This design was run with a modified .lib file in place of the original IHP SG13G2 PDK's. Gate delays, capacitances and power were changed (see the excerpt below), so these are not the results of the original IHP SG13G2. The PDK's .lef, .gds and wire RC files are unchanged.

===== src/rtl/spi_byte_tx_if.sv =====
// Byte-stream handshake and SPI pin bundle for spi_byte_tx.
// master: the transmitter (accepts bytes, drives pins); slave: byte source / link monitor.
interface spi_byte_tx_if;
  logic [7:0] tx_data;
  logic       tx_valid;
  logic       tx_last;
  logic       tx_ready;
  logic       busy;
  logic       spi_sclk;
  logic       spi_mosi;
  logic       spi_cs;

  modport master (
    input  tx_data,
    input  tx_valid,
    input  tx_last,
    output tx_ready,
    output busy,
    output spi_sclk,
    output spi_mosi,
    output spi_cs
  );

  modport slave (
    output tx_data,
    output tx_valid,
    output tx_last,
    input  tx_ready,
    input  busy,
    input  spi_sclk,
    input  spi_mosi,
    input  spi_cs
  );
endinterface


===== src/rtl/spi_byte_tx.sv =====
// SPI master transmitter: serialises bytes LSB-first on sclk/mosi/cs (active-low),
// optionally chaining several bytes under one cs assertion.
module spi_byte_tx #(
  parameter int unsigned CLK_DIV = 4
) (
  input  logic          sys_clk,
  input  logic          sys_rst_n,
  spi_byte_tx_if.master bus
);

  localparam int unsigned CntW = $clog2(CLK_DIV);
  localparam logic [CntW-1:0] DivMax = CntW'(CLK_DIV - 1);

  typedef enum logic [2:0] {
    StIdle,
    StSetup,
    StHigh,
    StLow,
    StHold
  } state_e;

  state_e          state_q, state_d;
  logic [7:0]      sr_q, sr_d;
  logic [2:0]      bit_no_q, bit_no_d;
  logic [CntW-1:0] div_cnt_q, div_cnt_d;
  logic            last_q, last_d;
  logic            sclk_q, sclk_d;
  logic            cs_q, cs_d;
  logic            mosi_q, mosi_d;

  logic            phase_end;
  logic            tx_ready;
  logic            load;
  logic            go_hold;

  always_ff @(posedge sys_clk or negedge sys_rst_n) begin
    if (!sys_rst_n) begin
      state_q   <= StIdle;
      sr_q      <= '0;
      bit_no_q  <= '0;
      div_cnt_q <= '0;
      last_q    <= 1'b0;
      sclk_q    <= 1'b0;
      cs_q      <= 1'b1;
      mosi_q    <= 1'b0;
    end else begin
      state_q   <= state_d;
      sr_q      <= sr_d;
      bit_no_q  <= bit_no_d;
      div_cnt_q <= div_cnt_d;
      last_q    <= last_d;
      sclk_q    <= sclk_d;
      cs_q      <= cs_d;
      mosi_q    <= mosi_d;
    end
  end

  always_comb begin
    state_d   = state_q;
    sr_d      = sr_q;
    bit_no_d  = bit_no_q;
    div_cnt_d = div_cnt_q;
    last_d    = last_q;
    sclk_d    = sclk_q;
    cs_d      = cs_q;
    mosi_d    = mosi_q;
    tx_ready  = 1'b0;
    load      = 1'b0;
    go_hold   = 1'b0;
    phase_end = (div_cnt_q == DivMax);

    if (state_q != StIdle) begin
      div_cnt_d = phase_end ? '0 : div_cnt_q + CntW'(1);
    end

    unique case (state_q)
      StIdle: begin
        tx_ready  = 1'b1;
        div_cnt_d = '0;
        load      = bus.tx_valid;
      end
      StSetup: begin
        if (phase_end) begin
          state_d = StHigh;
          sclk_d  = 1'b1;
        end
      end
      StHigh: begin
        if (phase_end) begin
          state_d = StLow;
          sclk_d  = 1'b0;
        end
      end
      StLow: begin
        if (phase_end) begin
          if (bit_no_q != 3'd7) begin
            sr_d     = {1'b0, sr_q[7:1]};
            bit_no_d = bit_no_q + 3'd1;
            mosi_d   = sr_q[1];
            state_d  = StHigh;
            sclk_d   = 1'b1;
          end else if (!last_q) begin
            // Final LOW cycle of an open frame: a waiting byte chains with cs held low.
            tx_ready = 1'b1;
            load     = bus.tx_valid;
            go_hold  = !bus.tx_valid;
          end else begin
            go_hold = 1'b1;
          end
        end
      end
      StHold: begin
        if (phase_end) begin
          state_d = StIdle;
        end
      end
      default: begin
        state_d = StIdle;
      end
    endcase

    if (go_hold) begin
      state_d = StHold;
      cs_d    = 1'b1;
      mosi_d  = 1'b0;
    end

    if (load) begin
      sr_d      = bus.tx_data;
      last_d    = bus.tx_last;
      bit_no_d  = '0;
      div_cnt_d = '0;
      state_d   = StSetup;
      cs_d      = 1'b0;
      sclk_d    = 1'b0;
      mosi_d    = bus.tx_data[0];
    end
  end

  assign bus.tx_ready = tx_ready;
  assign bus.busy     = (state_q != StIdle);
  assign bus.spi_sclk = sclk_q;
  assign bus.spi_cs   = cs_q;
  assign bus.spi_mosi = mosi_q;

  // With cs deasserted the link must sit at its idle levels.
  cs_idle_levels: assert property (@(posedge sys_clk) disable iff (!sys_rst_n)
    cs_q |-> (!sclk_q && !mosi_q));

endmodule


===== src/flat_wrapper.sv =====
// flat-port wrapper written by rule: the top's interface ports become plain ports
module spi_byte_tx_flat 
#(
  parameter int unsigned CLK_DIV = 4
)
  (sys_clk, sys_rst_n, bus_tx_data, bus_tx_valid, bus_tx_last, bus_tx_ready, bus_busy, bus_spi_sclk, bus_spi_mosi, bus_spi_cs);
  spi_byte_tx_if bus_i ();
  input  logic sys_clk;
  input  logic sys_rst_n;
  input wire logic [$bits(bus_i.tx_data)-1:0] bus_tx_data;
  input wire logic [$bits(bus_i.tx_valid)-1:0] bus_tx_valid;
  input wire logic [$bits(bus_i.tx_last)-1:0] bus_tx_last;
  output wire logic [$bits(bus_i.tx_ready)-1:0] bus_tx_ready;
  output wire logic [$bits(bus_i.busy)-1:0] bus_busy;
  output wire logic [$bits(bus_i.spi_sclk)-1:0] bus_spi_sclk;
  output wire logic [$bits(bus_i.spi_mosi)-1:0] bus_spi_mosi;
  output wire logic [$bits(bus_i.spi_cs)-1:0] bus_spi_cs;
  assign bus_i.tx_data = bus_tx_data;
  assign bus_i.tx_valid = bus_tx_valid;
  assign bus_i.tx_last = bus_tx_last;
  assign bus_tx_ready = bus_i.tx_ready;
  assign bus_busy = bus_i.busy;
  assign bus_spi_sclk = bus_i.spi_sclk;
  assign bus_spi_mosi = bus_i.spi_mosi;
  assign bus_spi_cs = bus_i.spi_cs;
  spi_byte_tx #(.CLK_DIV(CLK_DIV)) u_core (.sys_clk(sys_clk), .sys_rst_n(sys_rst_n), .bus(bus_i));
endmodule

===== config.mk =====
export PLATFORM = ihp-sg13g2
export DESIGN_NAME = spi_byte_tx_flat
export DESIGN_NICKNAME = d
export VERILOG_FILES = /design/src/rtl/spi_byte_tx_if.sv /design/src/rtl/spi_byte_tx.sv /design/src/flat_wrapper.sv
export SDC_FILE = /design/constraint.sdc
export NUM_CORES = 1
export LEC_CHECK = 0
export BUFFER_PORTS_ARGS = -buffer_cell sg13g2_buf_4
export CAP_MARGIN = 25
export CORE_AREA = 18 18 83 86
export CTS_CLUSTER_SIZE = 4
export DETAILED_ROUTE_END_ITERATION = 8
export DIE_AREA = 0 0 101 104
export LIB_FILES = /design/modified/sg13g2_stdcell_typ_1p20V_25C.lib
export PLACE_DENSITY = 0.64
export SYNTH_ARGS = -nofsm -noshare
export SYNTH_HDL_FRONTEND = slang
export SYNTH_SLANG_ARGS = --single-unit

===== constraint.sdc =====
create_clock -name sys_clk -period 1.3 [get_ports sys_clk]
set_input_delay 0.39 -clock sys_clk [delete_from_list [all_inputs] [get_ports sys_clk]]
set_output_delay 0.39 -clock sys_clk [all_outputs]
set_load 0.005 [all_outputs]

===== ihp-sg13g2_excerpts/config.mk =====
# From ihp-sg13g2/config.mk (excerpt)
# The design's config.mk overrides what is set with ?=.
export DONT_USE_CELLS += \
sg13g2_lgcp_1 \
sg13g2_sighold \
sg13g2_slgcp_1 \
sg13g2_dfrbp_2
export IO_PLACER_V ?= Metal2
export IO_PLACER_H ?= Metal3
export MIN_ROUTING_LAYER    ?= Metal2
export MAX_ROUTING_LAYER    ?= Metal5

===== ihp-sg13g2_excerpts/tech.lef =====
# From ihp-sg13g2/lef/sg13g2_tech.lef (excerpt)
LAYER Metal2
  TYPE ROUTING ;
  DIRECTION VERTICAL ;
  PITCH 0.48 ;
  WIDTH 0.20 ;
END Metal2
LAYER Metal3
  TYPE ROUTING ;
  DIRECTION HORIZONTAL ;
  PITCH 0.42 ;
  WIDTH 0.20 ;
END Metal3
LAYER Metal4
  TYPE ROUTING ;
  DIRECTION VERTICAL ;
  PITCH 0.48 ;
  WIDTH 0.20 ;
END Metal4
LAYER Metal5
  TYPE ROUTING ;
  DIRECTION HORIZONTAL ;
  PITCH 0.42 ;
  WIDTH 0.20 ;
END Metal5
# From ihp-sg13g2/lef/sg13g2_stdcell.lef (excerpt)
SITE CoreSite
  CLASS CORE ;
  SIZE 0.48 BY 3.78 ;
END CoreSite

===== ihp-sg13g2_excerpts/setRC.tcl =====
# From ihp-sg13g2/setRC.tcl (excerpt)
# kohm/um and pF/um, for estimates until the routed wires are extracted.
set_layer_rc -layer Metal2 -resistance 2.53519E-03 -capacitance 1.69121E-04
set_layer_rc -layer Metal3 -resistance 1.54329E-03 -capacitance 1.82832E-04
set_layer_rc -layer Metal4 -resistance 6.31424E-04 -capacitance 1.66454E-04
set_layer_rc -layer Metal5 -resistance 6.84051E-04 -capacitance 8.57431E-05
set_wire_rc -signal -resistance 2.07259E-03 -capacitance 1.73072E-04
set_wire_rc -clock -resistance 2.48603E-03 -capacitance 1.44812E-04

===== ihp-sg13g2_excerpts/modified/cells.lib =====
/* Modified .lib (not the original IHP SG13G2 values) */
/* An excerpt, not the whole library; the values are the modified ones that the flow read. It holds,
   for a selection of cell families, the type with the most total area after synthesis (run 1). It
   also covers part of the worst setup path after layout (run 1). Some of that path's arcs have
   their delay table, with only the index points near the path's slews and loads. The other tables
   are samples, cut to their first index points. Everything else is left out. */
/* /design/modified/sg13g2_stdcell_typ_1p20V_25C.lib (modified) */
library (sg13g2_stdcell_typ_1p20V_25C) {
  delay_model : table_lookup;
  capacitive_load_unit (1,pf);
  leakage_power_unit : "1pW";
  time_unit : "1ns";
  voltage_unit : "1V";
  nom_voltage : 1.2;
  power_lut_template (POWER_7x7ds1) {
    variable_1 : input_transition_time;
    variable_2 : total_output_net_capacitance;
  }
  lu_table_template (TIMING_DELAY_7x7ds1) {
    variable_1 : input_net_transition;
    variable_2 : total_output_net_capacitance;
  }
  power_lut_template (passive_POWER_7x1ds1) {
    variable_1 : input_transition_time;
  }
  cell (sg13g2_a21oi_1) {
    area : 9.072;
    cell_leakage_power : 91.5816;
    pin (Y) {
      direction : "output";
      function : "!((A1*A2)+B1)";
      max_capacitance : 0.3;
      timing () {
        related_pin : "A1";
        timing_sense : negative_unate;
        timing_type : combinational;
        cell_rise (TIMING_DELAY_7x7ds1) {
          index_1 ("0.0186, 0.0966, 0.174");
          index_2 ("0.001, 0.0234");
          values ( \
            "0.0347135, 0.13224", \
            "0.0537594, 0.15626", \
            "0.0641851, 0.176454" \
          );
        }
      }
      internal_power () {
        related_pin : "B1";
        rise_power (POWER_7x7ds1) {
          index_1 ("0.0186, 0.0966");
          index_2 ("0.001, 0.0234, 0.039");
          values ( \
            "0.00251345, 0.00301494, 0.00296867", \
            "0.00244683, 0.00273601, 0.00278984" \
          );
        }
      }
    }
    pin (A1) {
      direction : "input";
      capacitance : 0.00337559;
      rise_capacitance : 0.00334423;
      fall_capacitance : 0.00340695;
    }
    pin (A2) {
      direction : "input";
      capacitance : 0.00341543;
      rise_capacitance : 0.00346732;
      fall_capacitance : 0.00336354;
    }
    pin (B1) {
      direction : "input";
      capacitance : 0.00322368;
      rise_capacitance : 0.00330266;
      fall_capacitance : 0.00314472;
    }
  }
  cell (sg13g2_and2_1) {
    area : 9.072;
    cell_leakage_power : 108.712;
    pin (X) {
      direction : "output";
      function : "(A*B)";
      max_capacitance : 0.3;
      timing () {
        related_pin : "A";
        timing_sense : positive_unate;
        timing_type : combinational;
        cell_rise (TIMING_DELAY_7x7ds1) {
          index_1 ("0.0186, 0.0966");
          index_2 ("0.001, 0.0234");
          values ( \
            "0.0603307, 0.122925", \
            "0.0896234, 0.153103" \
          );
        }
      }
    }
    pin (A) {
      direction : "input";
      capacitance : 0.00251713;
      rise_capacitance : 0.00251893;
      fall_capacitance : 0.00251533;
    }
    pin (B) {
      direction : "input";
      capacitance : 0.00251076;
      rise_capacitance : 0.0025636;
      fall_capacitance : 0.00245791;
    }
  }
  cell (sg13g2_buf_1) {
    area : 7.2576;
    pin (X) {
      direction : "output";
      function : "A";
      max_capacitance : 0.3;
      timing () {
        related_pin : "A";
        timing_sense : positive_unate;
        timing_type : combinational;
        cell_fall (TIMING_DELAY_7x7ds1) {
          index_1 ("0.0186, 0.0966");
          index_2 ("0.001, 0.0234");
          values ( \
            "0.030565, 0.0625768", \
            "0.0495792, 0.0824389" \
          );
        }
      }
    }
    pin (A) {
      direction : "input";
      capacitance : 0.00226339;
      rise_capacitance : 0.00229273;
      fall_capacitance : 0.00223405;
    }
  }
  cell (sg13g2_buf_4) {
    area : 14.5152;
    cell_leakage_power : 327.233;
    pin (X) {
      direction : "output";
      function : "A";
      max_capacitance : 1.2;
      timing () {
        related_pin : "A";
        timing_sense : positive_unate;
        timing_type : combinational;
        cell_rise (TIMING_DELAY_7x7ds1) {
          index_1 ("0.0186, 0.0966");
          index_2 ("0.001, 0.0936");
          values ( \
            "0.0411004, 0.0849538", \
            "0.065286, 0.109825" \
          );
        }
      }
    }
    pin (A) {
      direction : "input";
      capacitance : 0.00370215;
      rise_capacitance : 0.0038592;
      fall_capacitance : 0.00354511;
    }
  }
  cell (sg13g2_dfrbpq_1) {
    area : 48.9888;
    cell_leakage_power : 668.776;
    pin (Q) {
      direction : "output";
      function : "IQ";
      max_capacitance : 0.3;
      timing () {
        related_pin : "CLK";
        timing_sense : non_unate;
        timing_type : rising_edge;
        cell_rise (TIMING_DELAY_7x7ds1) {
          index_1 ("0.0186, 0.0966");
          index_2 ("0.0234, 0.039");
          values ( \
            "0.181676, 0.217195", \
            "0.212956, 0.24857" \
          );
        }
      }
    }
    pin (CLK) {
      direction : "input";
      capacitance : 0.00268659;
      rise_capacitance : 0.00288027;
      fall_capacitance : 0.00246063;
      internal_power () {
        rise_power (passive_POWER_7x1ds1) {
          index_1 ("0.0186, 0.0966");
          values ( \
            "0.0157969, 0.0152445" \
          );
        }
      }
    }
    pin (D) {
      direction : "input";
      capacitance : 0.00137703;
      rise_capacitance : 0.00136724;
      fall_capacitance : 0.00138683;
    }
    pin (RESET_B) {
      direction : "input";
      capacitance : 0.00493406;
      rise_capacitance : 0.00494369;
      fall_capacitance : 0.00492603;
    }
    ff (IQ,IQN) {
      clear : "RESET_B'";
      clocked_on : "CLK";
      next_state : "D";
    }
  }
  cell (sg13g2_inv_1) {
    area : 5.4432;
    cell_leakage_power : 64.8933;
    pin (Y) {
      direction : "output";
      function : "!(A)";
      max_capacitance : 0.3;
      timing () {
        related_pin : "A";
        timing_sense : negative_unate;
        timing_type : combinational;
        cell_rise (TIMING_DELAY_7x7ds1) {
          index_1 ("0.0186, 0.0966, 0.174");
          index_2 ("0.001, 0.0234, 0.039");
          values ( \
            "0.0160405, 0.0662196, 0.0999469", \
            "0.0310701, 0.0993556, 0.134427", \
            "0.0385783, 0.125603, 0.164765" \
          );
        }
      }
    }
    pin (A) {
      direction : "input";
      capacitance : 0.0031542;
      rise_capacitance : 0.00321112;
      fall_capacitance : 0.00309728;
    }
  }
  cell (sg13g2_mux2_1) {
    area : 18.144;
    cell_leakage_power : 165.047;
    pin (X) {
      direction : "output";
      function : "(!S*A0)+(S*A1)";
      max_capacitance : 0.3;
      timing () {
        related_pin : "A0";
        timing_sense : positive_unate;
        timing_type : combinational;
        cell_rise (TIMING_DELAY_7x7ds1) {
          index_1 ("0.0186, 0.0966");
          index_2 ("0.001, 0.0234, 0.039");
          values ( \
            "0.0637652, 0.120764, 0.156591", \
            "0.0924288, 0.149696, 0.185601" \
          );
        }
      }
      internal_power () {
        related_pin : "S";
        rise_power (POWER_7x7ds1) {
          index_1 ("0.0186, 0.0966");
          index_2 ("0.001, 0.0234, 0.039");
          values ( \
            "0.0110737, 0.011538, 0.0115715", \
            "0.0109622, 0.011403, 0.0114743" \
          );
        }
      }
    }
    pin (A0) {
      direction : "input";
      capacitance : 0.00244688;
      rise_capacitance : 0.00248425;
      fall_capacitance : 0.00240951;
    }
    pin (A1) {
      direction : "input";
      capacitance : 0.00253846;
      rise_capacitance : 0.00257567;
      fall_capacitance : 0.00250124;
    }
    pin (S) {
      direction : "input";
      capacitance : 0.00444427;
      rise_capacitance : 0.004485;
      fall_capacitance : 0.00440355;
    }
  }
  cell (sg13g2_nand4_1) {
    area : 10.8864;
    cell_leakage_power : 86.9932;
    pin (Y) {
      direction : "output";
      function : "!(A*B*C*D)";
      max_capacitance : 0.3;
      timing () {
        related_pin : "D";
        timing_sense : negative_unate;
        timing_type : combinational;
        cell_fall (TIMING_DELAY_7x7ds1) {
          index_1 ("0.0186, 0.0966, 0.174");
          index_2 ("0.001, 0.0234, 0.039");
          values ( \
            "0.085445, 0.268717, 0.394942", \
            "0.112058, 0.298685, 0.425282", \
            "0.130295, 0.322839, 0.449991" \
          );
        }
      }
    }
    pin (A) {
      direction : "input";
      capacitance : 0.00356008;
      rise_capacitance : 0.00359906;
      fall_capacitance : 0.00352108;
    }
    pin (B) {
      direction : "input";
      capacitance : 0.00373282;
      rise_capacitance : 0.00385266;
      fall_capacitance : 0.00361298;
    }
    pin (C) {
      direction : "input";
      capacitance : 0.00375605;
      rise_capacitance : 0.00389164;
      fall_capacitance : 0.00362045;
    }
    pin (D) {
      direction : "input";
      capacitance : 0.00371918;
      rise_capacitance : 0.00387037;
      fall_capacitance : 0.003568;
    }
  }
  cell (sg13g2_nor2_1) {
    area : 7.2576;
    cell_leakage_power : 92.8743;
    pin (Y) {
      direction : "output";
      function : "!(A+B)";
      max_capacitance : 0.3;
    }
    pin (A) {
      direction : "input";
      capacitance : 0.00322312;
      rise_capacitance : 0.00319291;
      fall_capacitance : 0.00325333;
    }
    pin (B) {
      direction : "input";
      capacitance : 0.0030942;
      rise_capacitance : 0.00317234;
      fall_capacitance : 0.00301606;
    }
  }
  cell (sg13g2_nor4_2) {
    area : 21.7728;
    pin (Y) {
      direction : "output";
      function : "!(A+B+C+D)";
      max_capacitance : 0.6;
      timing () {
        related_pin : "C";
        timing_sense : negative_unate;
        timing_type : combinational;
        cell_rise (TIMING_DELAY_7x7ds1) {
          index_1 ("0.0186, 0.0966");
          index_2 ("0.001, 0.0468, 0.078");
          values ( \
            "0.0814257, 0.32619, 0.490344", \
            "0.102497, 0.34944, 0.51409" \
          );
        }
      }
    }
    pin (A) {
      direction : "input";
      capacitance : 0.00610441;
      rise_capacitance : 0.00603389;
      fall_capacitance : 0.00617492;
    }
    pin (B) {
      direction : "input";
      capacitance : 0.00606019;
      rise_capacitance : 0.0060418;
      fall_capacitance : 0.00607857;
    }
    pin (C) {
      direction : "input";
      capacitance : 0.00601238;
      rise_capacitance : 0.00604216;
      fall_capacitance : 0.00598261;
    }
    pin (D) {
      direction : "input";
      capacitance : 0.00586601;
      rise_capacitance : 0.0060618;
      fall_capacitance : 0.00567022;
    }
  }
  cell (sg13g2_o21ai_1) {
    area : 9.072;
    cell_leakage_power : 150.702;
    pin (Y) {
      direction : "output";
      function : "!((A1+A2)*B1)";
      max_capacitance : 0.3;
      timing () {
        related_pin : "A1";
        timing_sense : negative_unate;
        timing_type : combinational;
        cell_rise (TIMING_DELAY_7x7ds1) {
          index_1 ("0.0186, 0.0966, 0.174");
          index_2 ("0.001, 0.0234, 0.039");
          values ( \
            "0.0661731, 0.221391, 0.327674", \
            "0.0943948, 0.253472, 0.360035", \
            "0.112745, 0.280927, 0.387881" \
          );
        }
      }
    }
    pin (A1) {
      direction : "input";
      capacitance : 0.00441673;
      rise_capacitance : 0.00453808;
      fall_capacitance : 0.00429539;
    }
    pin (A2) {
      direction : "input";
      capacitance : 0.00437619;
      rise_capacitance : 0.00462108;
      fall_capacitance : 0.00413129;
    }
    pin (B1) {
      direction : "input";
      capacitance : 0.00420462;
      rise_capacitance : 0.0043225;
      fall_capacitance : 0.00408673;
    }
  }
  cell (sg13g2_or2_2) {
    area : 10.8864;
    pin (X) {
      direction : "output";
      function : "(A+B)";
      max_capacitance : 0.6;
      timing () {
        related_pin : "B";
        timing_sense : positive_unate;
        timing_type : combinational;
        cell_rise (TIMING_DELAY_7x7ds1) {
          index_1 ("0.0966, 0.174, 0.3294");
          index_2 ("0.001, 0.0468, 0.078");
          values ( \
            "0.110478, 0.188375, 0.235437", \
            "0.138747, 0.218929, 0.265951", \
            "0.17944, 0.264465, 0.311216" \
          );
        }
      }
    }
    pin (A) {
      direction : "input";
      capacitance : 0.00267714;
      rise_capacitance : 0.00266436;
      fall_capacitance : 0.00268992;
    }
    pin (B) {
      direction : "input";
      capacitance : 0.00248916;
      rise_capacitance : 0.00254627;
      fall_capacitance : 0.00243203;
    }
  }
  cell (sg13g2_or4_1) {
    area : 14.5152;
    cell_leakage_power : 166.306;
    pin (X) {
      direction : "output";
      function : "(A+B+C+D)";
      max_capacitance : 0.3;
    }
    pin (A) {
      direction : "input";
      capacitance : 0.00282076;
      rise_capacitance : 0.00283511;
      fall_capacitance : 0.0028064;
    }
    pin (B) {
      direction : "input";
      capacitance : 0.00272189;
      rise_capacitance : 0.00276015;
      fall_capacitance : 0.00268365;
    }
    pin (C) {
      direction : "input";
      capacitance : 0.00268619;
      rise_capacitance : 0.00274175;
      fall_capacitance : 0.00263063;
    }
    pin (D) {
      direction : "input";
      capacitance : 0.0025967;
      rise_capacitance : 0.00271036;
      fall_capacitance : 0.00248303;
    }
  }
  cell (sg13g2_xnor2_1) {
    area : 14.5152;
    cell_leakage_power : 249.302;
    pin (Y) {
      direction : "output";
      function : "!(A^B)";
      max_capacitance : 0.3;
      timing () {
        related_pin : "A";
        timing_sense : non_unate;
        timing_type : combinational;
        cell_rise (TIMING_DELAY_7x7ds1) {
          index_1 ("0.0186, 0.0966, 0.174");
          index_2 ("0.001, 0.0234, 0.039");
          values ( \
            "0.0386212, 0.132355, 0.196206", \
            "0.0581758, 0.155194, 0.219304", \
            "0.0703235, 0.174921, 0.239585" \
          );
        }
      }
    }
    pin (A) {
      direction : "input";
      capacitance : 0.0062964;
      rise_capacitance : 0.00633358;
      fall_capacitance : 0.00625923;
    }
    pin (B) {
      direction : "input";
      capacitance : 0.00569891;
      rise_capacitance : 0.00572276;
      fall_capacitance : 0.00567505;
    }
  }
}

The following results are with the modified .lib, not the original.
* Use of the excerpt's cells after synthesis (run 1)
Cells by type:
- dfrbpq_1 | number 19, area of all instances 930.8 um2
- mux2_1 | number 16, area of all instances 290.3 um2
- a21oi_1 | number 5, area of all instances 45.4 um2
- nand4_1 | number 4, area of all instances 43.5 um2
- xnor2_1 | number 3, area of all instances 43.5 um2
- and2_1 | number 4, area of all instances 36.3 um2
- nor2_1 | number 5, area of all instances 36.3 um2
- inv_1 | number 6, area of all instances 32.7 um2
- buf_4 | number 2, area of all instances 29.0 um2
- nor4_2 | number 1, area of all instances 21.8 um2
- o21ai_1 | number 2, area of all instances 18.1 um2
- or4_1 | number 1, area of all instances 14.5 um2
- or2_2 | number 1, area of all instances 10.9 um2
- buf_1 | number 1, area of all instances 7.3 um2
- types not in the excerpt (13) | number 22, area of all instances 237.6 um2
- total | number 92, area of all instances 1798.0 um2

* Worst setup path after layout (run 1), arc by arc
Loads are pin plus wire capacitance. Wire resistance can move a delay away from a plain table lookup.
Start of the path: path kind register to output, launch clock arrival 0.1012 ns
Arcs:
- dfrbpq_1 | pins CLK -> Q, edges rise -> rise, input wire delay 0.0000 ns, input transition 0.0323 ns, load 0.0286 pF, cell delay 0.1990 ns, output arrival 0.3002 ns
- nand4_1 | pins D -> Y, edges rise -> fall, input wire delay 0.0002 ns, input transition 0.0999 ns, load 0.0042 pF, cell delay 0.1392 ns, output arrival 0.4396 ns
- buf_1 | pins A -> X, edges fall -> fall, input wire delay 0.0001 ns, input transition 0.0926 ns, load 0.0111 pF, cell delay 0.0633 ns, output arrival 0.5030 ns
- nor4_2 | pins C -> Y, edges fall -> rise, input wire delay 0.0001 ns, input transition 0.0258 ns, load 0.0101 pF, cell delay 0.1318 ns, output arrival 0.6349 ns
- or2_2 | pins B -> X, edges rise -> rise, input wire delay 0.0000 ns, input transition 0.1266 ns, load 0.0147 pF, cell delay 0.1449 ns, output arrival 0.7798 ns
- buf_4 | pins A -> X, edges rise -> rise, input wire delay 0.0001 ns, input transition 0.0505 ns, load 0.0076 pF, cell delay 0.0541 ns, output arrival 0.8340 ns
End of the path: arrival 0.8342 ns, data required time 0.9100 ns, setup slack 0.0758 ns

The following results are with the modified .lib, not the original.
==> metrics.cfg, run 1 <==
[run_status]
status = completed

[global_routing]
grt_pass1_wl_um = 4760
grt_max_degree = 9
antenna_found_initial = 0
gr-total-overflow = 0
grt_pass1_vias = 795
track_usage = 0.0429

[sta]
maxSlewViolCount = 0
fin_setup_tns_ns = 0
slew_headroom = 0.867
worst_pin_slew_ns = 0.334
finClkSkew_ns = 0.00278
rsz0062_at_grt = false
hold_viol = 0
drv_fanout = 0
fin_crit_sh = 0.942
finalSetupViolCount = 0
min_period_ns = 1.22
timing.final.ws_setup_ns = 0.0758
fmax_ghz = 0.817

[logic_synthesis]
synth_area_um2 = 1800
ys_seq_area_frac = 0.518
syn-instance-count = 92
synth_seq_cells = 19
synth_area_per_cell_um2 = 19.5
ys_warn_count = 1
yosys.cell_types.count = 27
synthesis.nets = 104

[critical_path]
crit_arrival_ns = 0.83
worstReg2RegStart = u_core.bit_no_q[0]$_DFFE_PN0P_
rr_worst_depth = 6
worst-path-max-fanout = 6
crit_path_end = bus_tx_ready
r2r_end = u_core.sr_q[5]$_DFFE_PN0P_
cp-startpoint = u_core.bit_no_q[0]$_DFFE_PN0P_
cp.required_ns = 0.91
r2r_setup_slack_ns = 0.26
worstSetupPathType = reg -> out
cp-end-kind = primary output
critPathLaunchType = flip-flop

[cells_and_area]
post-route-util = 0.514
area_growth_pct = 18.3
drive_gt1_frac = 0.231
final_area_um2 = 2130
n_fill_cell = 232
diodes = 0
layout.nets = 134

[detailed_routing]
avgRoutedWirePerCell_um = 23.7
drt-metal2-wl_um = 1540
ant_nets = 0
metal4WireLength_um = 72
drt_iter0_markers = 70
drc = 0
vias = 725
top_layer = Metal4
via_per_inst = 5.99
route.metal3.wl_um = 1260
first_pass_iters = 4
wirelength_um = 2870

[place]
port-buffer-count = 16
hpwl_um = 2180
postPlaceCellArea_um2 = 2040
pre_cts_slack_ns = 0.128
routabilityCongestion = 0.485

[clock_tree]
h-tree-depth = 2
cts-root-buf = buf_2
clk_pin_slew_worst_paths_ns = 0.03
clock_latency_ns = 0.10
cts_resized = 0
clockBufferDepth = 2
cts_tree = done
clkSinkCount = 19
cts_inserted_buffers = 5

[die]
die_h_um = 104
rows = 17
tapCellCount = 0
start_util = 0.435
io-pin-count = 17
dieArea_um2 = 10500
die_w_um = 101
coreArea_um2 = 4130

[power_and_ir_drop]
p_leak_uw = 0.168
finalPower_uw = 2980
pwr_density_cell_nw_per_um2 = 1400
ir_worst_vdd_uv = 12200

[min_path]
hp-class = reg -> reg

[flow_run]
drv_cap = 0

==> cell type report <==
cell class,count,area (µm²),share of cell area
clock buffers,6,54.4,0.0256
inverters,6,32.7,0.0154
multi-input cells,63,789,0.371
flip-flops and latches,19,931,0.438
repair buffers,27,319,0.150
==> synth_stat cells <==
cell type  count  area, µm²
a21o_1         1       12.7
a21oi_1        5       45.4
a221oi_1       1       14.5
a22oi_1        1       10.8
and2_1         4       36.3
and3_1         2       25.4
and4_1         1       14.5
buf_1          1       7.26
buf_2          1       9.07
buf_4          2       29.0
dfrbpq_1      19        931
inv_1          6       32.7
mux2_1        16        290
mux2_2         1       20.0
nand2_1        4       29.0
nand2b_1       3       27.2
nand3_1        4       36.3
nand4_1        4       43.5
nor2_1         5       36.3
nor2b_2        1       12.7
nor3_1         1       9.07
nor3_2         1       16.3
nor4_2         1       21.8
o21ai_1        2       18.1
or2_2          1       10.9
or4_1          1       14.5
xnor2_1        3       43.5
==> registers in the layout (all words and copies together), names as in the netlist <==
name / flops
u_core.bus.spi_mosi: 1
u_core.sr_q: 7
u_core.bit_no_q: 3
u_core.bus.spi_cs: 1
u_core.last_q: 1
u_core.div_cnt_q: 2
u_core.bus.spi_sclk: 1
u_core.state_q: 3
==> where the power goes <==
group / internal, µW / switching [µW] / total [µW]
Sequential: 1680 / 139 / 1810
Clock: 144 / 114 / 259
Combinational: 619 / 289 / 908
==> worst max-delay path, cell delays in order (launching register included) <==
cell      delay (ns)
dfrbpq_1        0.20
nand4_1         0.14
buf_1           0.06
nor4_2          0.13
or2_2           0.14
buf_4           0.05
==> cell families after synthesis <==
logic type	after synthesis	share of synthesized area
mux	17	0.173
compound gates	10	0.0565
xor+xnor	3	0.0242
buf+inv	10	0.0434
simple gates	33	0.186
flops	19	0.518
==> cells in the final DEF, fill, tap and decap left out, types with 2 or more instances in the layout <==
cell type / Yosys / routed
dfrbpq_1: 19 / 19
buf_4: 2 / 17
mux2_1: 16 / 16
buf_1: 1 / 10
inv_1: 6 / 6
buf_2: 1 / 6
nor2_1: 5 / 5
a21oi_1: 5 / 5
nand4_1: 4 / 4
nand3_1: 4 / 4
and2_1: 4 / 4
nand2_1: 4 / 4
xnor2_1: 3 / 3
nand2b_1: 3 / 3
and3_1: 2 / 2
o21ai_1: 2 / 2
==> metrics by stage <==
| step | hold slack, ns | cells |
|---|---|---|
| after floorplan | 0.222 | 92 |
| after global placement | 0.245 | 110 |
| after detailed placement | 0.242 | 110 |
| after CTS | 0.250 | 116 |
| after global routing | 0.269 | 121 |
| final | 0.252 | 121 |
==> layer usage <==
layer / global-route usage / vias to the layer above
Metal1: - / 397
Metal2: 0.111 / 310
Metal3: 0.0670 / 18
Metal4: 0 / 0
Metal5: 0 / -
==> worst min path at each step <==
| stage | startpoint | endpoint | slack [ns] | cells after the start |
|---|---|---|---|---|
| 3_3_place_gp | u_core.bus.spi_sclk$_DFFE_PN0P_ | u_core.bus.spi_sclk$_DFFE_PN0P_ | 0.24 | 2 |
| 5_1_grt | u_core.bus.spi_sclk$_DFFE_PN0P_ | u_core.bus.spi_sclk$_DFFE_PN0P_ | 0.27 | 2 |
| 6_report | u_core.bus.spi_sclk$_DFFE_PN0P_ | u_core.bus.spi_sclk$_DFFE_PN0P_ | 0.25 | 2 |
| 4_1_cts | u_core.bus.spi_sclk$_DFFE_PN0P_ | u_core.bus.spi_sclk$_DFFE_PN0P_ | 0.25 | 2 |
| 3_5_place_dp | u_core.bus.spi_sclk$_DFFE_PN0P_ | u_core.bus.spi_sclk$_DFFE_PN0P_ | 0.24 | 2 |
| 2_1_floorplan | u_core.bus.spi_sclk$_DFFE_PN0P_ | u_core.bus.spi_sclk$_DFFE_PN0P_ | 0.22 | 2 |
==> timing repair <==
item | in CTS | in global routing
hold buffers | 0 | 0
setup buffers | 0 | 5
setup endpoints to repair | 0 | 1
endpoints found under the hold margin | 0 | 0
(Power assumes the default switching activity.)
==> inputs of run 2 (changes only) <==
--- a/config.mk
+++ b/config.mk
@@ -11,6 +11,7 @@
 export CTS_CLUSTER_SIZE = 4
 export DETAILED_ROUTE_END_ITERATION = 8
 export DIE_AREA = 0 0 101 104
+export HOLD_SLACK_MARGIN = 0.12
 export LIB_FILES = /design/modified/sg13g2_stdcell_typ_1p20V_25C.lib
 export PLACE_DENSITY = 0.64
 export SYNTH_ARGS = -nofsm -noshare
==> constraint.sdc (replaced) <==
create_clock -name sys_clk -period 1.4 [get_ports sys_clk]
set_input_delay 0.42 -clock sys_clk [delete_from_list [all_inputs] [get_ports sys_clk]]
set_output_delay 0.42 -clock sys_clk [all_outputs]
set_load 0.005 [all_outputs]
The following results are with the modified .lib, not the original.
==> run 2 against run 1 <==
  * Wire length up 0.66%
  * Clock power fell by 3%
  * Count of clock-buffer cells in the layout stayed put
  * Die area stayed put
  * Total power is 8.5% lower
  * Register-to-register slack is essentially flat
  * Global-route usage rose by 0.21 points
  * Non-clock buffer count fell by 6
  * Highest routed layer unchanged
==> metrics.cfg, run 2 (synthesis gave the netlist of run 1 again) <==
[detailed_routing]
avgRoutedWirePerCell_um = 25.1  ; +5.9%
ant_nets = 0  ; unchanged
drc = 0  ; unchanged
drt_iter0_markers = 116  ; +66%
first_pass_iters = 4  ; unchanged
vias = 704  ; -2.9%
via_per_inst = 6.12  ; +2.2%
wirelength_um = 2890  ; +0.66%

[critical_path]
cp-end-kind = primary output
critPathLaunchType = flip-flop
worstSetupPathType = reg -> out
crit_arrival_ns = 0.93  ; +0.10 ns
cp.required_ns = 0.98  ; +0.07 ns
worst-path-max-fanout = 7  ; +1

[cells_and_area]
post-route-util = 0.503  ; -0.0119
n_fill_cell = 243  ; +4.7%
layout.nets = 128  ; -4.5%
diodes = 0  ; unchanged
most-common-layout-cells = 19 x dfrbpq_1, 16 x mux2_1, 16 x buf_4
drive_gt1_frac = 0.243  ; +0.0121
largest_reg_flops = 7  ; unchanged
reg.largest.list = u_core.sr_q (7), u_core.bit_no_q (3), u_core.state_q (3)
area_growth_pct = 15.5
max_flop_register = u_core.sr_q
final_common_cell = dfrbpq_1

[die]
tapCellCount = 0  ; unchanged
dieArea_um2 = 10500  ; unchanged
rows = 17  ; unchanged
io-pin-count = 17  ; unchanged
die_w_um = 101  ; unchanged
die_h_um = 104  ; unchanged
start_util = 0.435  ; unchanged
coreArea_um2 = 4130  ; unchanged

[min_path]
hp-class = reg -> reg

[global_routing]
metal3_usage = 0.0646  ; -0.00236
grt_util_metal2 = 0.121  ; +0.0104
grt-busiest-layer = Metal2
gr-total-overflow = 0  ; unchanged
antenna_found_initial = 0  ; unchanged
grt_pass1_vias = 798  ; +0.38%
grt_util_metal4 = 0.00284  ; +0.00284
grt_max_degree = 9  ; unchanged
grt_pass1_wl_um = 4960  ; +4.2%
track_usage = 0.0449  ; +0.00207

[sta]
worst_pin_slew_ns = 0.278  ; -0.0553 ns
finalSetupViolCount = 0  ; unchanged
fin_setup_tns_ns = 0  ; unchanged
slew_headroom = 0.889  ; +0.0221
hold_viol = 0  ; unchanged
finClkSkew_ns = 0.00198  ; -0.000802 ns
drv_fanout = 0  ; unchanged
hold_slack_ns = 0.256  ; +0.00428 ns
rsz0062_at_grt = false
fin_crit_sh = 0.962
timing.final.ws_setup_ns = 0.0527  ; -0.0232 ns
min_period_ns = 1.35
fmax_ghz = 0.742
maxSlewViolCount = 0  ; unchanged

[clock_tree]
clock_latency_ns = 0.11  ; about the same
cts_inserted_buffers = 5  ; unchanged
cts_tree = done
cts-root-buf = buf_2
cts_setup_buffers = 0  ; unchanged
postCtsHoldBufs = 0  ; unchanged
clk_pin_slew_worst_paths_ns = 0.03  ; about the same
clockBufferDepth = 2  ; unchanged
h-tree-depth = 2  ; unchanged
clkSinkCount = 19  ; unchanged
cts_resized = 0  ; unchanged

[power_and_ir_drop]
ir_worst_vdd_uv = 5310  ; -56%
p_leak_uw = 0.171  ; +1.6%
pwr_density_cell_nw_per_um2 = 1310  ; -6.3%

[flow_run]
drv_cap = 0  ; unchanged

[place]
hpwl_um = 2220  ; +2.3%
pre_cts_slack_ns = 0.180  ; +0.0522 ns
port-buffer-count = 16  ; unchanged
routabilityCongestion = 0.475  ; -2.1%

[run_status]
status = completed

run 2: cell types whose count changed in the layout (fill, tap and decap cells not counted), sizes merged:
| cell | change |
|---|---|
| buf | -6 |
run 2: metal layers:
metal / wire, µm / up-vias
Metal5: 0 / -
Metal4: 147 / 0
Metal3: 1200 / 30
Metal2: 1540 / 290
Metal1: - / 384
run 2: power breakdown:
part           total, µW  switching, µW  internal (µW)
Sequential          1710            149           1560
Combinational        774            233            541
Clock                250            116            134
Total               2730            498           2230
run 2: worst max-delay path, stage by stage (launching register included):
cell and delay [ns]:
dfrbpq_1 0.21, nand4_1 0.23, nor4_2 0.17, or2_2 0.15, buf_4 0.05
run 2: area by class of cell:
cell class	instances	area, µm²	area share
Clock buffer	6	54.4	0.0262
Inverter	6	32.7	0.0157
Multi-Input combinational cell	63	789	0.380
Sequential cell	19	931	0.448
Timing Repair Buffer	21	270	0.130
run 2: metrics by stage:
stage                     total power [µW]  cells  cell area [µm²]
after floorplan                       2270     92             1800
after global placement                2480    109             2020
after detailed placement              2490    109             2020
after CTS                             2750    115             2080
after global routing                  2860    115             2080
final                                 2730    115             2080
run 2: worst paths after layout:
kind,startpoint,to,slack [ns],cells past startpoint
max,u_core.state_q[0]$_DFFE_PN0P_,bus_tx_ready,0.05,4
min,u_core.bus.spi_cs$_DFFE_PN1P_,u_core.bus.spi_cs$_DFFE_PN1P_,0.26,2
max reg2reg,u_core.state_q[0]$_DFFE_PN0P_,u_core.sr_q[4]$_DFFE_PN0P_,0.27,5
min reg2reg,u_core.bus.spi_cs$_DFFE_PN1P_,u_core.bus.spi_cs$_DFFE_PN1P_,0.26,2
max in group asynchronous,sys_rst_n,u_core.sr_q[1]$_DFFE_PN0P_,0.81,2
min in group asynchronous,sys_rst_n,u_core.sr_q[5]$_DFFE_PN0P_,0.45,1
==> inputs of run 3 (changes only) <==
--- a/config.mk
+++ b/config.mk
@@ -7,13 +7,13 @@
 export LEC_CHECK = 0
 export BUFFER_PORTS_ARGS = -buffer_cell sg13g2_buf_4
 export CAP_MARGIN = 25
-export CORE_AREA = 18 18 83 86
+export CORE_AREA = 18 18 89 92
 export CTS_CLUSTER_SIZE = 4
 export DETAILED_ROUTE_END_ITERATION = 8
-export DIE_AREA = 0 0 101 104
+export DIE_AREA = 0 0 107 110
 export HOLD_SLACK_MARGIN = 0.12
 export LIB_FILES = /design/modified/sg13g2_stdcell_typ_1p20V_25C.lib
-export PLACE_DENSITY = 0.64
+export PLACE_DENSITY = 0.55
 export SYNTH_ARGS = -nofsm -noshare
 export SYNTH_HDL_FRONTEND = slang
 export SYNTH_SLANG_ARGS = --single-unit
The following results are with the modified .lib, not the original.
==> run 3 against run 2 <==
  * Critical path depth unchanged
  * Cell count up 1.7%
  * Wire length fell by 1.1%
  * Largest cell class unchanged
  * Combinational power is essentially flat
  * Clock skew decreased by 0.0015 ns
==> metrics.cfg, run 3 (synthesis gave the netlist of run 1 again) <==
[sta]
maxSlewViolCount = 0  ; unchanged
hold_viol = 0  ; unchanged
min_period_ns = 1.30  ; -0.0522 ns
drv_fanout = 0  ; unchanged
worst_pin_slew_ns = 0.345  ; +0.0671 ns
slew_headroom = 0.862  ; -0.0268
fin_crit_sh = 0.925  ; -0.0373
rsz0062_at_grt = false
finalSetupViolCount = 0  ; unchanged
fin_setup_tns_ns = 0  ; unchanged
finClkSkew_ns = 0.000475  ; -0.00150 ns
timing.final.ws_setup_ns = 0.105  ; +0.0522 ns
fmax_ghz = 0.772  ; +4.0%

[clock_tree]
h-tree-depth = 2  ; unchanged
clockBufferDepth = 2  ; unchanged
cts-root-buf = buf_4
clock_latency_ns = 0.10  ; about the same
clkSinkCount = 19  ; unchanged
clk_pin_slew_worst_paths_ns = 0.02  ; about the same
cts_inserted_buffers = 5  ; unchanged
cts_tree = done

[cells_and_area]
final_common_cell = buf_4
reg.largest.list = u_core.sr_q (7), u_core.bit_no_q (3), u_core.state_q (3)
max_flop_register = u_core.sr_q
largest_reg_flops = 7  ; unchanged
layout.nets = 130  ; +1.6%
area_growth_pct = 18.2
diodes = 0  ; unchanged
most-common-layout-cells = 22 x buf_4, 19 x dfrbpq_1, 16 x mux2_1
drive_gt1_frac = 0.239  ; -0.00416

[power_and_ir_drop]
p_leak_uw = 0.241  ; +41%
ir_worst_vdd_uv = 16400  ; +210%
pwr_density_cell_nw_per_um2 = 1330  ; +1.3%

[critical_path]
worstSetupPathType = reg -> out
worst-path-max-fanout = 7  ; unchanged
crit_slowest_cell = dfrbpq_1
critPathLaunchType = flip-flop
cp.required_ns = 0.98  ; about the same
cp-end-kind = primary output
path_cells = nand3_1, nor4_2, or2_2, buf_4
slowest_delay_ns = 0.22  ; about the same
crit_buf_inv = 1  ; unchanged
crit_arrival_ns = 0.88  ; -0.05 ns
path_delay_family = simple AND/OR/NAND/NOR gates

[run_status]
status = completed

[global_routing]
gr-total-overflow = 0  ; unchanged
antenna_found_initial = 0  ; unchanged
grt_max_degree = 9  ; unchanged
grt_pass1_wl_um = 4690  ; -5.4%
grt_pass1_vias = 791  ; -0.88%
track_usage = 0.0380  ; -0.00692

[place]
pre_cts_slack_ns = 0.171  ; -0.00960 ns
routabilityCongestion = 0.492  ; +3.7%
port-buffer-count = 16  ; unchanged
hpwl_um = 2190  ; -1.4%

[die]
tapCellCount = 0  ; unchanged
io-pin-count = 17  ; unchanged
coreArea_um2 = 5070  ; +23%
dieArea_um2 = 11800  ; +12%
rows = 19  ; +2
die_h_um = 110  ; +5.8%
start_util = 0.355  ; -0.0802
die_w_um = 107  ; +5.9%

[flow_run]
drv_cap = 0  ; unchanged

[detailed_routing]
vias = 724  ; +2.8%
ant_nets = 0  ; unchanged
first_pass_iters = 4  ; unchanged
drt_iter0_markers = 59  ; -49%
avgRoutedWirePerCell_um = 24.4  ; -2.8%
drc = 0  ; unchanged
via_per_inst = 6.19  ; +1.1%
wirelength_um = 2860  ; -1.1%

[min_path]
hp-class = reg -> reg

-- run 3: tightest hold or removal path, cell delays in order (launching register included) --
cell and delay [ns]:
dfrbpq_1 0.15, a21oi_1 0.04, a221oi_1 0.03
-- run 3: final cells by class --
cell class | count | area [µm²]
fillers | 305 | 2940
clock buffers | 6 | 81.6
multi-input cells | 63 | 789
flip-flops and latches | 19 | 931
repair buffers | 23 | 290
inverters | 6 | 32.7
-- run 3: report_power, final --
| part | internal [µW] | total (µW) | switching, µW |
|---|---|---|---|
| combinational | 547 | 777 | 230 |
| clock | 229 | 343 | 114 |
| sequential | 1560 | 1710 | 147 |
-- run 3: metrics by stage --
stage                util  area [µm²]  hold WS (ns)  power (µW)  cells
global placement    0.400        2030         0.250        2490    109
global route        0.419        2120         0.266        2960    117
detailed placement  0.400        2030         0.244        2490    109
floorplan               -        1800         0.222        2270     92
finish              0.419        2120         0.245        2830    117
CTS                 0.416        2110         0.248        2840    115
-- run 3: metal layers --
metal / routed length, µm / vias to the layer above / share of wire / track usage
Metal5: 0 / - / 0 / 0
Metal2: 1500 / 314 / 0.53 / 0.0921
Metal4: 61 / 0 / 0.021 / 0.00120
Metal1: - / 391 / - / -
Metal3: 1290 / 19 / 0.45 / 0.0616
-- run 3: path summary, 6_finish.rpt --
path                                                      start                              end  slack, ns  cells past startpoint
worst max-delay path              u_core.state_q[1]$_DFFE_PN0P_                     bus_tx_ready       0.10                      4
worst min-delay path            u_core.bus.spi_sclk$_DFFE_PN0P_  u_core.bus.spi_sclk$_DFFE_PN0P_       0.25                      2
worst max register to register    u_core.state_q[1]$_DFFE_PN0P_       u_core.sr_q[4]$_DFFE_PN0P_       0.32                      5
worst min register to register  u_core.bus.spi_sclk$_DFFE_PN0P_  u_core.bus.spi_sclk$_DFFE_PN0P_       0.25                      2
max in group asynchronous                             sys_rst_n  u_core.bus.spi_sclk$_DFFE_PN0P_       0.80                      2
min in group asynchronous                             sys_rst_n       u_core.sr_q[6]$_DFFE_PN0P_       0.46                      1
-- run 3: what timing repair did --
action	4_1_cts	5_1_grt
setup buffers	0	2
hold buffers	0	0
endpoints found under the setup margin	0	1
gates resized for setup	0	0
